[src/rtl/imm_ext_pipe.sv]
// RISC-V immediate extractor with a one-deep output register plus skid buffer.
// Counts accepted illegal-format requests in a saturating counter.
module imm_ext_pipe #(
  parameter int unsigned XLEN  = 32,
  parameter int unsigned CNT_W = 8
) (
  input  logic             clk,
  input  logic             rst,
  input  logic             in_valid,
  output logic             in_ready,
  input  logic [24:0]      in_instr,
  input  logic [2:0]       in_imm_src,
  input  logic             flush,
  output logic             out_valid,
  input  logic             out_ready,
  output logic [XLEN-1:0]  out_imm,
  output logic             out_err,
  output logic [CNT_W-1:0] err_count
);

  logic [31:0]      w_imm32;
  logic             w_sext;
  logic             w_err;
  logic             w_sign;
  logic [XLEN-1:0]  w_imm;
  logic             w_accept;
  logic             w_drain;

  logic             r_out_valid;
  logic [XLEN-1:0]  r_out_imm;
  logic             r_out_err;
  logic             r_skid_valid;
  logic [XLEN-1:0]  r_skid_imm;
  logic             r_skid_err;
  logic [CNT_W-1:0] r_err_count;

  // in_instr[k] holds instruction bit k+7
  assign w_sign = in_instr[24];

  always_comb begin
    w_imm32 = 32'b0;
    w_sext  = 1'b1;
    w_err   = 1'b0;
    case (in_imm_src)
      3'b000: w_imm32 = {{20{w_sign}}, in_instr[24:13]};
      3'b001: w_imm32 = {{20{w_sign}}, in_instr[24:18], in_instr[4:0]};
      3'b010: w_imm32 = {{19{w_sign}}, w_sign, in_instr[0], in_instr[23:18], in_instr[4:1], 1'b0};
      3'b011: w_imm32 = {{11{w_sign}}, w_sign, in_instr[12:5], in_instr[13], in_instr[23:14],
                         1'b0};
      3'b100: w_imm32 = {in_instr[24:5], 12'b0};
      3'b101: begin
        w_sext  = 1'b0;
        w_imm32 = (XLEN == 32) ? {27'b0, in_instr[17:13]} : {26'b0, in_instr[18:13]};
      end
      3'b110: begin
        w_sext  = 1'b0;
        w_imm32 = {27'b0, in_instr[12:8]};
      end
      default: begin
        w_sext = 1'b0;
        w_err  = 1'b1;
      end
    endcase
  end

  assign w_imm    = w_sext ? XLEN'($signed(w_imm32)) : XLEN'(w_imm32);
  assign in_ready = !r_skid_valid;
  assign w_accept = in_valid && in_ready && !flush;
  assign w_drain  = r_out_valid && out_ready;

  always_ff @(posedge clk or posedge rst) begin
    if (rst) begin
      r_out_valid  <= 1'b0;
      r_out_imm    <= '0;
      r_out_err    <= 1'b0;
      r_skid_valid <= 1'b0;
      r_skid_imm   <= '0;
      r_skid_err   <= 1'b0;
      r_err_count  <= '0;
    end else begin
      if (flush) begin
        r_out_valid  <= 1'b0;
        r_skid_valid <= 1'b0;
      end else if (w_drain) begin
        if (r_skid_valid) begin
          r_out_imm    <= r_skid_imm;
          r_out_err    <= r_skid_err;
          r_skid_valid <= 1'b0;
        end else if (w_accept) begin
          r_out_imm <= w_imm;
          r_out_err <= w_err;
        end else begin
          r_out_valid <= 1'b0;
        end
      end else if (!r_out_valid) begin
        if (w_accept) begin
          r_out_valid <= 1'b1;
          r_out_imm   <= w_imm;
          r_out_err   <= w_err;
        end
      end else if (w_accept) begin
        // Output full and stalled: park the new result in the skid slot
        r_skid_valid <= 1'b1;
        r_skid_imm   <= w_imm;
        r_skid_err   <= w_err;
      end

      if (w_accept && w_err && (r_err_count != {CNT_W{1'b1}})) begin
        r_err_count <= r_err_count + CNT_W'(1);
      end
    end
  end

  assign out_valid = r_out_valid;
  assign out_imm   = r_out_imm;
  assign out_err   = r_out_err;
  assign err_count = r_err_count;

endmodule

[config.mk]
export PLATFORM = ihp-sg13g2
export DESIGN_NAME = imm_ext_pipe
export DESIGN_NICKNAME = d
export VERILOG_FILES = /design/src/rtl/imm_ext_pipe.sv
export SDC_FILE = /design/constraint.sdc
export NUM_CORES = 1
export LEC_CHECK = 0
export BUFFER_PORTS_ARGS = -buffer_cell sg13g2_buf_2
export CORE_ASPECT_RATIO = 1.1
export CORE_MARGIN = 20
export CORE_UTILIZATION = 45
export CTS_CLUSTER_SIZE = 6
export DETAILED_ROUTE_END_ITERATION = 8
export PLACE_DENSITY = 0.67
export SYNTH_ARGS = -nofsm -noshare
export SYNTH_HDL_FRONTEND = slang
export SYNTH_SLANG_ARGS = --single-unit
[constraint.sdc]
create_clock -name clk -period 2.4 [get_ports clk]
set_input_delay 0.12 -clock clk [delete_from_list [all_inputs] [get_ports clk]]
set_output_delay 0.12 -clock clk [all_outputs]
set_load 0.05 [all_outputs]
==> results.py, run 1 <==
metrics = {
    "power_and_ir_drop": {
        "p_per_area_nw_per_um2": 428.1,
        "p_seq_frac": 0.593,
        "power.total_mw": 3.630,
        "swShare": 0.2326,
        "p_clk_frac": 0.233,
        "power_switching_uw": 844.4,
        "peakVddDrop_v": 0.007933,
        "power.leakage_nw": 520.8,
        "p_int_mw": 2.785,
        "combinationalPowerShare": 0.174,
    },
    "clocking": {
        "ctsRootBufferMaster": "buf_4",
        "cts_tree": "done",
        "clkLatencyLatePin_ns": 0.34,
        "cts.sinks": 76,
        "htreeDepth": 4,
        "clk_pin_slew_worst_paths_ns": 0.03,
        "ctsResizeCount": 0,
        "cts_buffer_depth": 2,
        "cts_buffers": 17,
    },
    "placed_design": {
        "dpl.hpwl_um": 11670,
        "port_buffers": 75,
        "routabilityCongestion": 0.4984,
        "postPlaceCellArea_um2": 8002,
    },
    "synthesis": {
        "yosys.cell_types.count": 30,
        "netlist_area_um2": 7457,
        "syn-num-nets": 479,
        "synth_commonest_cells": "dfrbpq_1, o21ai_1, a21oi_1",
        "synth_xor_area_frac": 0.007786,
        "synth_mux_area_frac": 0.07300,
        "synthFlopType": "dfrbpq_1",
        "synth_seq_cells": 76,
        "synth_area_leaders": "dfrbpq_1, mux2_1, o21ai_1",
        "synth.top_cell.area_share": 0.4993,
        "yosysTopAreaCell": "dfrbpq_1",
        "synth_compound_area_frac": 0.1384,
        "synth_most_common_cell": "dfrbpq_1",
        "synth_comb_area_leader": "simple AND/OR/NAND/NOR gates",
        "synth_cells": 446,
        "yosysWarningCount": 1,
        "ys_seq_area_frac": 0.4993,
        "synth-simple-area-share": 0.1903,
        "syn_avg_cell_area_um2": 16.72,
    },
    "grt": {
        "grt_usage": 0.07250,
        "grt_max_degree": 17,
        "antenna_found_initial": 0,
        "grt_pass1_wl_um": 23080,
        "grt_pass1_vias": 3487,
        "grt_overflow": 0,
    },
    "critical_path": {
        "crit_fanout": 8,
        "crit_arrival_ns": 1.85,
        "crit_type": "reg -> reg",
        "required_ns": 2.60,
        "cp-end-kind": "flip-flop",
        "startpoint_type": "flip-flop",
    },
    "outcome": {
        "violations": "fanout limit",
        "status": "finished, violations left",
    },
    "die": {
        "start_util": 0.4605,
        "die_y_um": 175.0,
        "dieArea_um2": 28480,
        "die_w_um": 162.7,
        "num_rows": 35,
        "coreArea_um2": 16190,
        "io_pins": 76,
        "num_tap_cells": 0,
    },
    "timing": {
        "skew_ns": 0.004924,
        "setup_viol": 0,
        "layout_min_cycle_time_ns": 1.652,
        "fmax_mhz": 605.5,
        "fin_crit_sh": 0.6882,
        "setup_tns_ns": 0,
        "drv_fanout": 1,
        "holdWs_ns": 0.03046,
        "maxSlewViolCount": 0,
        "worst-slew-pin-transition_ns": 0.6630,
        "rsz0062_at_grt": "no",
        "finalHoldViolCount": 0,
        "slew_headroom": 0.7356,
    },
    "drt": {
        "drt_iter0_markers": 157,
        "drc": 0,
        "vias_per_cell": 6.171,
        "firstDrtPassIters": 4,
        "drtAntennaViolNets": 0,
        "wl_per_cell_um": 26.92,
        "drt_wl_total_um": 14910,
        "num_vias": 3419,
    },
    "finish": {
        "antenna_cells": 0,
        "syn_to_final_growth_pct": 13.72,
        "postLayoutCellArea_um2": 8481,
        "register_area_um2": 3723,
        "nNetsFinal": 585,
        "multi_input_area_um2": 3054,
        "fill_cells": 955,
        "drive_above_1_share": 0.1751,
        "final_util": 0.5237,
    },
    "flow_run": {
        "maxCapViolations": 0,
    },
    "min_path": {
        "hold_class": "in -> reg",
    },
}
## per-layer routing
layer / global-route usage / wire length, um / vias up
Metal3: 0.1147 / 6558 / 68
Metal5: 0 / 3 / -
Metal1: - / - / 1782
Metal4: 0 / 313 / 2
Metal2: 0.1828 / 8039 / 1567
## metrics by stage
stage,setup slack [ns],cells
2_1_floorplan,0.7510,446
3_3_place_gp,0.8308,529
3_5_place_dp,0.7433,529
4_1_cts,0.7332,553
5_1_grt,0.6564,554
6_report,0.7484,554
## path summary, 6_finish.rpt
check | to | startpoint | slack [ns] | cells after the start
setup / recovery | out_imm[13]$_DFFE_PP0P_ | out_valid$_DFFE_PP0P_ | 0.75 | 5
hold / removal | out_imm[8]$_DFFE_PP0P_ | in_instr[21] | 0.03 | 3
setup reg to reg | out_imm[13]$_DFFE_PP0P_ | out_valid$_DFFE_PP0P_ | 0.75 | 5
hold reg to reg | r_skid_imm[27]$_DFFE_PP0P_ | r_skid_imm[27]$_DFFE_PP0P_ | 0.30 | 2
max in group asynchronous | r_skid_imm[0]$_DFFE_PP0P_ | rst | 1.70 | 4
min in group asynchronous | out_imm[13]$_DFFE_PP0P_ | rst | 0.15 | 2
## power groups by stage
| stage | registers (mW) | logic (mW) | clock network, mW |
|---|---|---|---|
| floorplan | 2.35 | 0.261 | 0 |
| global placement | 2.16 | 0.624 | 0 |
| detailed placement | 2.17 | 0.635 | 0 |
| CTS | 2.15 | 0.642 | 0.863 |
| global route | 2.17 | 0.687 | 0.912 |
| finish | 2.15 | 0.633 | 0.845 |
## registers in the layout, indices dropped and copies added, names as in the netlist
| name | flops |
|---|---|
| err_count | 8 |
| r_skid_imm | 32 |
| r_skid_err | 1 |
| out_err | 1 |
| r_skid_valid | 1 |
| out_valid | 1 |
| out_imm | 32 |
## final cells by class
class | count | area share
repair buffers | 124 | 0.1264
clock inverters | 4 | 0.002567
multi-input cells | 293 | 0.3601
inverters | 40 | 0.02567
flip-flops and latches | 76 | 0.4390
clock buffers | 17 | 0.04621
## worst max-delay path: stages (launching register included)
cell and delay [ns]:
dfrbpq_1 0.23, or2_1 0.13, a221oi_1 0.54, buf_1 0.34
mux2_1 0.22, o21ai_1 0.05
## cell families (layout without fill, tap and decap cells)
family	after synthesis	in the layout
AOI/OAI and AO/OA	108	108
xor gates and xnor gates	4	4
buffers and inverters	77	185
DFF	76	76
muxes	30	30
and+or+nand+nor	151	151
## repair_timing
item	CTS	global route
setup buffers	0	0
hold buffers	3	1
hold endpoints to repair	2	1
## layout by cell type, fill, tap and decap left out, drive strengths merged
| cell type | n |
|---|---|
| buf | 137 |
| nand2 | 25 |
| dfrbpq | 76 |
| nor2 | 35 |
| mux2 | 30 |
| xor2 | 1 |
| inv | 44 |
| nand4 | 1 |
| a221oi | 3 |
| nor3 | 10 |
| nor4 | 10 |
| nand3 | 5 |
| a21o | 4 |
| or3 | 5 |
| a21oi | 42 |
| nor2b | 16 |
| o21ai | 47 |
| and3 | 24 |
| xnor2 | 3 |
| and2 | 15 |
| dlygate4sd3 | 4 |
| or2 | 1 |
| a22oi | 12 |
| nand2b | 4 |
Note: power is estimated with default switching activity, not from simulation.
==> inputs of run 2 (changes only) <==
- ABC_AREA: not set -> 1
- PLACE_DENSITY: 0.67 -> 0.71
- clock period: 2.4 -> 1.37 ns (I/O delays scaled with it)
==> run 2 against run 1 <==
Net effect: the run still ends with fanout limit unresolved; power is 73% higher; utilization is 4.6 points higher; critical endpoint is now out_imm[28]$_DFFE_PP0P_; largest cell class unchanged; sequential cell count stayed put.
==> results.py, run 2 <==
metrics = {
    "outcome": {
        "violations": "fanout limit",
        "status": "finished, violations left",
    },
    "clocking": {
        "cts.sinks": 76,
        "ctsResizeCount": 0,
        "clkLatencyLatePin_ns": 0.34,
        "htreeDepth": 4,
        "clk_pin_slew_worst_paths_ns": 0.03,
        "ctsRootBufferMaster": "buf_4",
        "cts_buffers": 17,
        "cts_tree": "done",
        "cts_buffer_depth": 2,
    },
    "die": {
        "dieArea_um2": 26630,
        "num_tap_cells": 0,
        "die_w_um": 157.4,
        "start_util": 0.4671,
        "coreArea_um2": 14610,
        "num_rows": 33,
        "io_pins": 76,
        "die_y_um": 169.2,
    },
    "timing": {
        "worst-slew-pin-transition_ns": 0.3570,
        "finalHoldViolCount": 0,
        "setup_viol": 0,
        "fin_crit_sh": 0.9172,
        "setup_ws_ns": 0.1135,
        "setup_tns_ns": 0,
        "rsz0062_at_grt": "no",
        "layout_min_cycle_time_ns": 1.257,
        "drv_fanout": 1,
        "fmax_mhz": 795.9,
        "skew_ns": 0.006355,
        "maxSlewViolCount": 0,
        "slew_headroom": 0.8576,
        "holdWs_ns": 0.01950,
    },
    "critical_path": {
        "crit_arrival_ns": 1.44,
        "critPathMaxStageDelay_ns": 0.23,
        "crit_top_cell": "buf_1",
        "path_cells": "nand3_1 -> inv_1 -> buf_1 -> buf_1 -> a22oi_1 -> o21ai_1",
        "critPathBufInv": 3,
        "crit_fanout": 8,
        "cp-end-kind": "flip-flop",
        "required_ns": 1.56,
        "crit_type": "reg -> reg",
        "cp_slowest_cell": "dfrbpq_1",
        "startpoint_type": "flip-flop",
        "critical-path-top-delay-family": "buffers and inverters",
    },
    "finish": {
        "final_util": 0.5700,
        "syn_to_final_growth_pct": 22.04,
        "nNetsFinal": 587,
        "multi_input_area_um2": 2517,
        "drive_above_1_share": 0.1996,
        "register_area_um2": 3723,
        "layout_common_cells": "buf_2, dfrbpq_1, inv_1",
        "fill_cells": 825,
        "antenna_cells": 0,
        "postLayoutCellArea_um2": 8328,
        "final_common_cell": "buf_2",
    },
    "synthesis": {
        "synth.top_cell.area_share": 0.5457,
        "synth_compound_area_frac": 0.1448,
        "synth_mux_area_frac": 0.05584,
        "yosysTopAreaCell": "dfrbpq_1",
        "synth_comb_area_leader": "simple AND/OR/NAND/NOR gates",
        "netlist_area_um2": 6824,
        "yosys.cell_types.count": 26,
        "synthFlopType": "dfrbpq_1",
        "ys_seq_area_frac": 0.5457,
        "synth_most_common_cell": "dfrbpq_1",
        "syn_avg_cell_area_um2": 16.40,
        "syn-num-nets": 449,
        "synth_area_leaders": "dfrbpq_1, o21ai_1, nand2_1",
        "synth_xor_area_frac": 0.01276,
        "synth_seq_cells": 76,
        "synth-simple-area-share": 0.1553,
        "synth_commonest_cells": "dfrbpq_1, inv_1, nand2_1",
        "synth_cells": 416,
        "yosysWarningCount": 1,
    },
    "drt": {
        "drc": 0,
        "firstDrtPassIters": 4,
        "drt_wl_total_um": 13840,
        "num_vias": 3310,
        "drtAntennaViolNets": 0,
        "vias_per_cell": 5.953,
        "wl_per_cell_um": 24.90,
        "drt_iter0_markers": 169,
    },
    "placed_design": {
        "postPlaceCellArea_um2": 7688,
        "routabilityCongestion": 0.5137,
        "dpl.hpwl_um": 10850,
        "port_buffers": 75,
        "dp_slack_ns": 0.1344,
    },
    "power_and_ir_drop": {
        "combinationalPowerShare": 0.168,
        "p_seq_frac": 0.597,
        "power.leakage_nw": 435.1,
        "power_switching_mw": 1.412,
        "swShare": 0.2254,
        "p_per_area_nw_per_um2": 752.1,
        "p_int_mw": 4.851,
        "peakVddDrop_v": 0.01738,
        "p_clk_frac": 0.235,
    },
    "grt": {
        "grt_overflow": 0,
        "grt_max_degree": 17,
        "grt_pass1_wl_um": 21650,
        "grt_pass1_vias": 3453,
        "grt_usage": 0.07277,
        "antenna_found_initial": 0,
    },
    "min_path": {
        "hold_class": "in -> reg",
    },
    "flow_run": {
        "maxCapViolations": 0,
    },
}
==> run 2: cell count changes in the layout (fill, tap and decap cells not counted), sizes merged, moves of 8 or more <==
| cell | before | now |
|---|---|---|
| and3 | 24 | 1 |
| nand3 | 5 | 31 |
| a21oi | 42 | 27 |
| buf | 137 | 146 |
| nor4 | 10 | 0 |
| a22oi | 12 | 28 |
| nand2 | 25 | 60 |
| mux2 | 30 | 21 |
| inv | 44 | 65 |
| nor2 | 35 | 13 |
| dlygate4sd3 | 4 | 12 |
| and2 | 15 | 0 |
==> run 2: kinds of logic (layout without fill, tap and decap cells) <==
kind of cell	count (synthesis)	count (layout)
flops	76	76
simple gates	127	127
mux	21	21
xor+xnor	6	6
compound gates	103	103
buf+inv	83	223
==> run 2: timing repair <==
action	in CTS	in global routing
hold endpoints to repair	17	0
hold buffers	12	0
setup endpoints to repair	0	1
setup buffers	0	2
==> run 2: metrics by stage <==
stage | instances | total power, mW
final | 556 | 6.264
after global routing | 556 | 6.506
after global placement | 521 | 4.785
after CTS | 554 | 6.304
after floorplan | 416 | 4.454
after detailed placement | 521 | 4.803
==> run 2: worst reg2reg max path: cells and delay by family (launching register included) <==
kind                   cells  stage delay [ns]
AO/OA/AOI/OAI              2             0.25
flip-flops                 1             0.23
AND/OR/NAND/NOR            1             0.09
buffers and inverters      3             0.54
==> run 2: layout make-up <==
| type | count | share of cell area |
|---|---|---|
| clock buffers | 17 | 0.04706 |
| repair buffers | 141 | 0.1608 |
| flip-flops and latches | 76 | 0.4471 |
| inverters | 61 | 0.04030 |
| clock inverters | 4 | 0.002614 |
| multi-input cells | 257 | 0.3022 |
==> run 2: worst paths after layout <==
kind	from	to	slack, ns	cells past startpoint
max in group asynchronous	rst	r_skid_imm[27]$_DFFE_PP0P_	0.55	5
worst max register to register	out_valid$_DFFE_PP0P_	out_imm[28]$_DFFE_PP0P_	0.11	6
min in group asynchronous	rst	out_imm[14]$_DFFE_PP0P_	0.34	3
worst min register to register	out_imm[29]$_DFFE_PP0P_	out_imm[29]$_DFFE_PP0P_	0.29	2
worst max-delay path	out_valid$_DFFE_PP0P_	out_imm[28]$_DFFE_PP0P_	0.11	6
worst min-delay path	in_instr[15]	r_skid_imm[2]$_DFFE_PP0P_	0.02	5
==> run 2: metal layers <==
layer / wire length, um / GRT usage
Metal5: 0 / 0
Metal4: 357 / 0
Metal3: 6024 / 0.1157
Metal2: 7460 / 0.1821
==> run 2: power groups by stage <==
stage	registers, mW	clock network (mW)	logic [mW]
3_3_place_gp	3.76	0	1.02
4_1_cts	3.74	1.50	1.07
6_report	3.74	1.47	1.05
2_1_floorplan	4.07	0	0.388
3_5_place_dp	3.77	0	1.04
5_1_grt	3.77	1.59	1.15
==> inputs of run 3 (changes only) <==
- BUFFER_PORTS_ARGS: -buffer_cell sg13g2_buf_2 -> -buffer_cell sg13g2_buf_4
- CORE_ASPECT_RATIO: 1.1 -> not set
- PLACE_DENSITY: 0.71 -> 0.74
==> run 3 against run 2 <==
Net effect: the flow still finishes with violations (fanout limit); sequential power is essentially flat; non-clock buffer count shrank 4; highest routed layer unchanged; die area is essentially flat; largest power group unchanged; largest cell class unchanged.
==> results.py, run 3 (synthesized netlist as in run 2, its figures left out) <==
metrics = {
    "outcome": {
        "status": "finished, violations left",
        "violations": "fanout limit",
    },
    "clocking": {
        "ctsRootBufferMaster": "buf_4",
        "cts_tree": "done",
        "clk_pin_slew_worst_paths_ns": 0.03,
        "htreeDepth": 4,
        "cts.sinks": 76,
        "cts_buffer_depth": 2,
        "clkLatencyLatePin_ns": 0.33,
        "cts_buffers": 17,
    },
    "power_and_ir_drop": {
        "p_per_area_nw_per_um2": 732.7,
        "power.leakage_nw": 420.1,
        "peakVddDrop_v": 0.009762,
    },
    "finish": {
        "final_common_cell": "buf_4",
        "syn_to_final_growth_pct": 27.44,
        "fill_cells": 742,
        "drive_above_1_share": 0.1993,
        "antenna_cells": 0,
        "postLayoutCellArea_um2": 8696,
        "layout_common_cells": "buf_4, dfrbpq_1, inv_1",
        "final_util": 0.6040,
        "nNetsFinal": 583,
    },
    "die": {
        "die_y_um": 163.1,
        "num_tap_cells": 0,
        "io_pins": 76,
        "coreArea_um2": 14400,
        "start_util": 0.4739,
        "dieArea_um2": 26620,
        "num_rows": 31,
        "die_w_um": 163.1,
    },
    "drt": {
        "drt_wl_total_um": 14180,
        "num_vias": 3278,
        "drt_iter0_markers": 149,
        "wl_per_cell_um": 25.68,
        "firstDrtPassIters": 4,
        "vias_per_cell": 5.938,
        "drtAntennaViolNets": 0,
        "drc": 0,
    },
    "placed_design": {
        "port_buffers": 75,
        "routabilityCongestion": 0.5253,
        "dpl.hpwl_um": 11090,
        "postPlaceCellArea_um2": 8063,
    },
    "timing": {
        "fmax_mhz": 805.9,
        "setup_tns_ns": 0,
        "setup_viol": 0,
        "worst-slew-pin-transition_ns": 0.3818,
        "slew_headroom": 0.8477,
        "maxSlewViolCount": 0,
        "layout_min_cycle_time_ns": 1.241,
        "skew_ns": 0.006654,
        "rsz0062_at_grt": "no",
        "drv_fanout": 1,
        "fin_crit_sh": 0.9057,
        "finalHoldViolCount": 0,
    },
    "critical_path": {
        "critPathMaxStageDelay_ns": 0.20,
        "startpoint_type": "flip-flop",
        "critical-path-top-delay-family": "buffers and inverters",
        "cp-end-kind": "flip-flop",
        "crit_type": "reg -> reg",
        "crit_fanout": 8,
        "required_ns": 1.58,
        "critPathBufInv": 4,
        "path_cells": "inv_1 -> nand3_1 -> inv_2 -> and3_1 -> buf_8 -> buf_1 -> mux2_1",
        "crit_arrival_ns": 1.46,
        "cp_slowest_cell": "dfrbpq_1",
    },
    "grt": {
        "grt_pass1_vias": 3434,
        "grt_usage": 0.07378,
        "grt_max_degree": 17,
        "antenna_found_initial": 0,
        "grt_pass1_wl_um": 22140,
        "grt_overflow": 0,
    },
    "min_path": {
        "hold_class": "in -> reg",
    },
    "flow_run": {
        "maxCapViolations": 0,
    },
}
==> run 3: cell types whose count changed in the layout (fill, tap and decap cells not counted) <==
cell   previous run  this run
buf_8            19        18
buf_4             2        78
buf_2            83         7
buf_1            42        39
==> run 3: tightest hold or removal path, cell delays in order <==
cell	delay (ns)
buf_4	0.06
nand3_1	0.05
nand2_1	0.06
nand2_1	0.04
o21ai_1	0.04
==> run 3: final timing paths <==
| check | startpoint | to | slack [ns] | depth (start not counted) |
|---|---|---|---|---|
| max | r_skid_valid$_DFFE_PP0P_ | r_skid_imm[26]$_DFFE_PP0P_ | 0.13 | 7 |
| min | in_instr[16] | r_skid_imm[3]$_DFFE_PP0P_ | 0.02 | 5 |
| max reg2reg | r_skid_valid$_DFFE_PP0P_ | r_skid_imm[26]$_DFFE_PP0P_ | 0.13 | 7 |
| min reg2reg | out_imm[20]$_DFFE_PP0P_ | out_imm[20]$_DFFE_PP0P_ | 0.29 | 2 |
| max in group asynchronous | rst | r_skid_imm[5]$_DFFE_PP0P_ | 0.51 | 5 |
| min in group asynchronous | rst | r_skid_imm[1]$_DFFE_PP0P_ | 0.40 | 3 |
==> run 3: timing repair <==
item,4_1_cts,5_1_grt
endpoints found under the hold margin,15,3
setup endpoints to repair,0,8
setup buffers,0,2
resized for setup,0,1
hold buffers,10,2
==> run 3: final cells by class <==
| type | count | area, um^2 | area share |
|---|---|---|---|
| Inverter | 61 | 335.7 | 0.03860 |
| Multi-Input combinational cell | 257 | 2517 | 0.2894 |
| Timing Repair Buffer | 137 | 1707 | 0.1963 |
| Clock buffer | 17 | 391.9 | 0.04507 |
| Clock inverter | 4 | 21.77 | 0.002504 |
| Sequential cell | 76 | 3723 | 0.4281 |
==> run 3: where the power goes <==
| part | switching [mW] | internal, mW |
|---|---|---|
| Combinational | 0.674 | 0.483 |
| Clock | 0.575 | 0.888 |
| Sequential | 0.170 | 3.58 |
| Total | 1.42 | 4.95 |
==> run 3: metal layers <==
metal,vias up,GRT usage,wire length (um),part of all wire
Metal1,1724,-,-,-
Metal2,1490,0.1737,7061,0.50
Metal3,64,0.1254,6731,0.47
Metal4,0,0.001551,384,0.027
Metal5,-,0,0,0
==> run 3: metrics by stage <==
step	worst slack, ns	hold slack [ns]	power [mW]	cells
floorplan	0.1122	0.1735	4.454	416
global placement	0.1906	0.2549	4.895	517
detailed placement	0.1105	0.2591	4.925	517
CTS	0.09024	0.001955	6.410	548
global route	0.01634	0.01381	6.593	552
finish	0.1292	0.01886	6.372	552
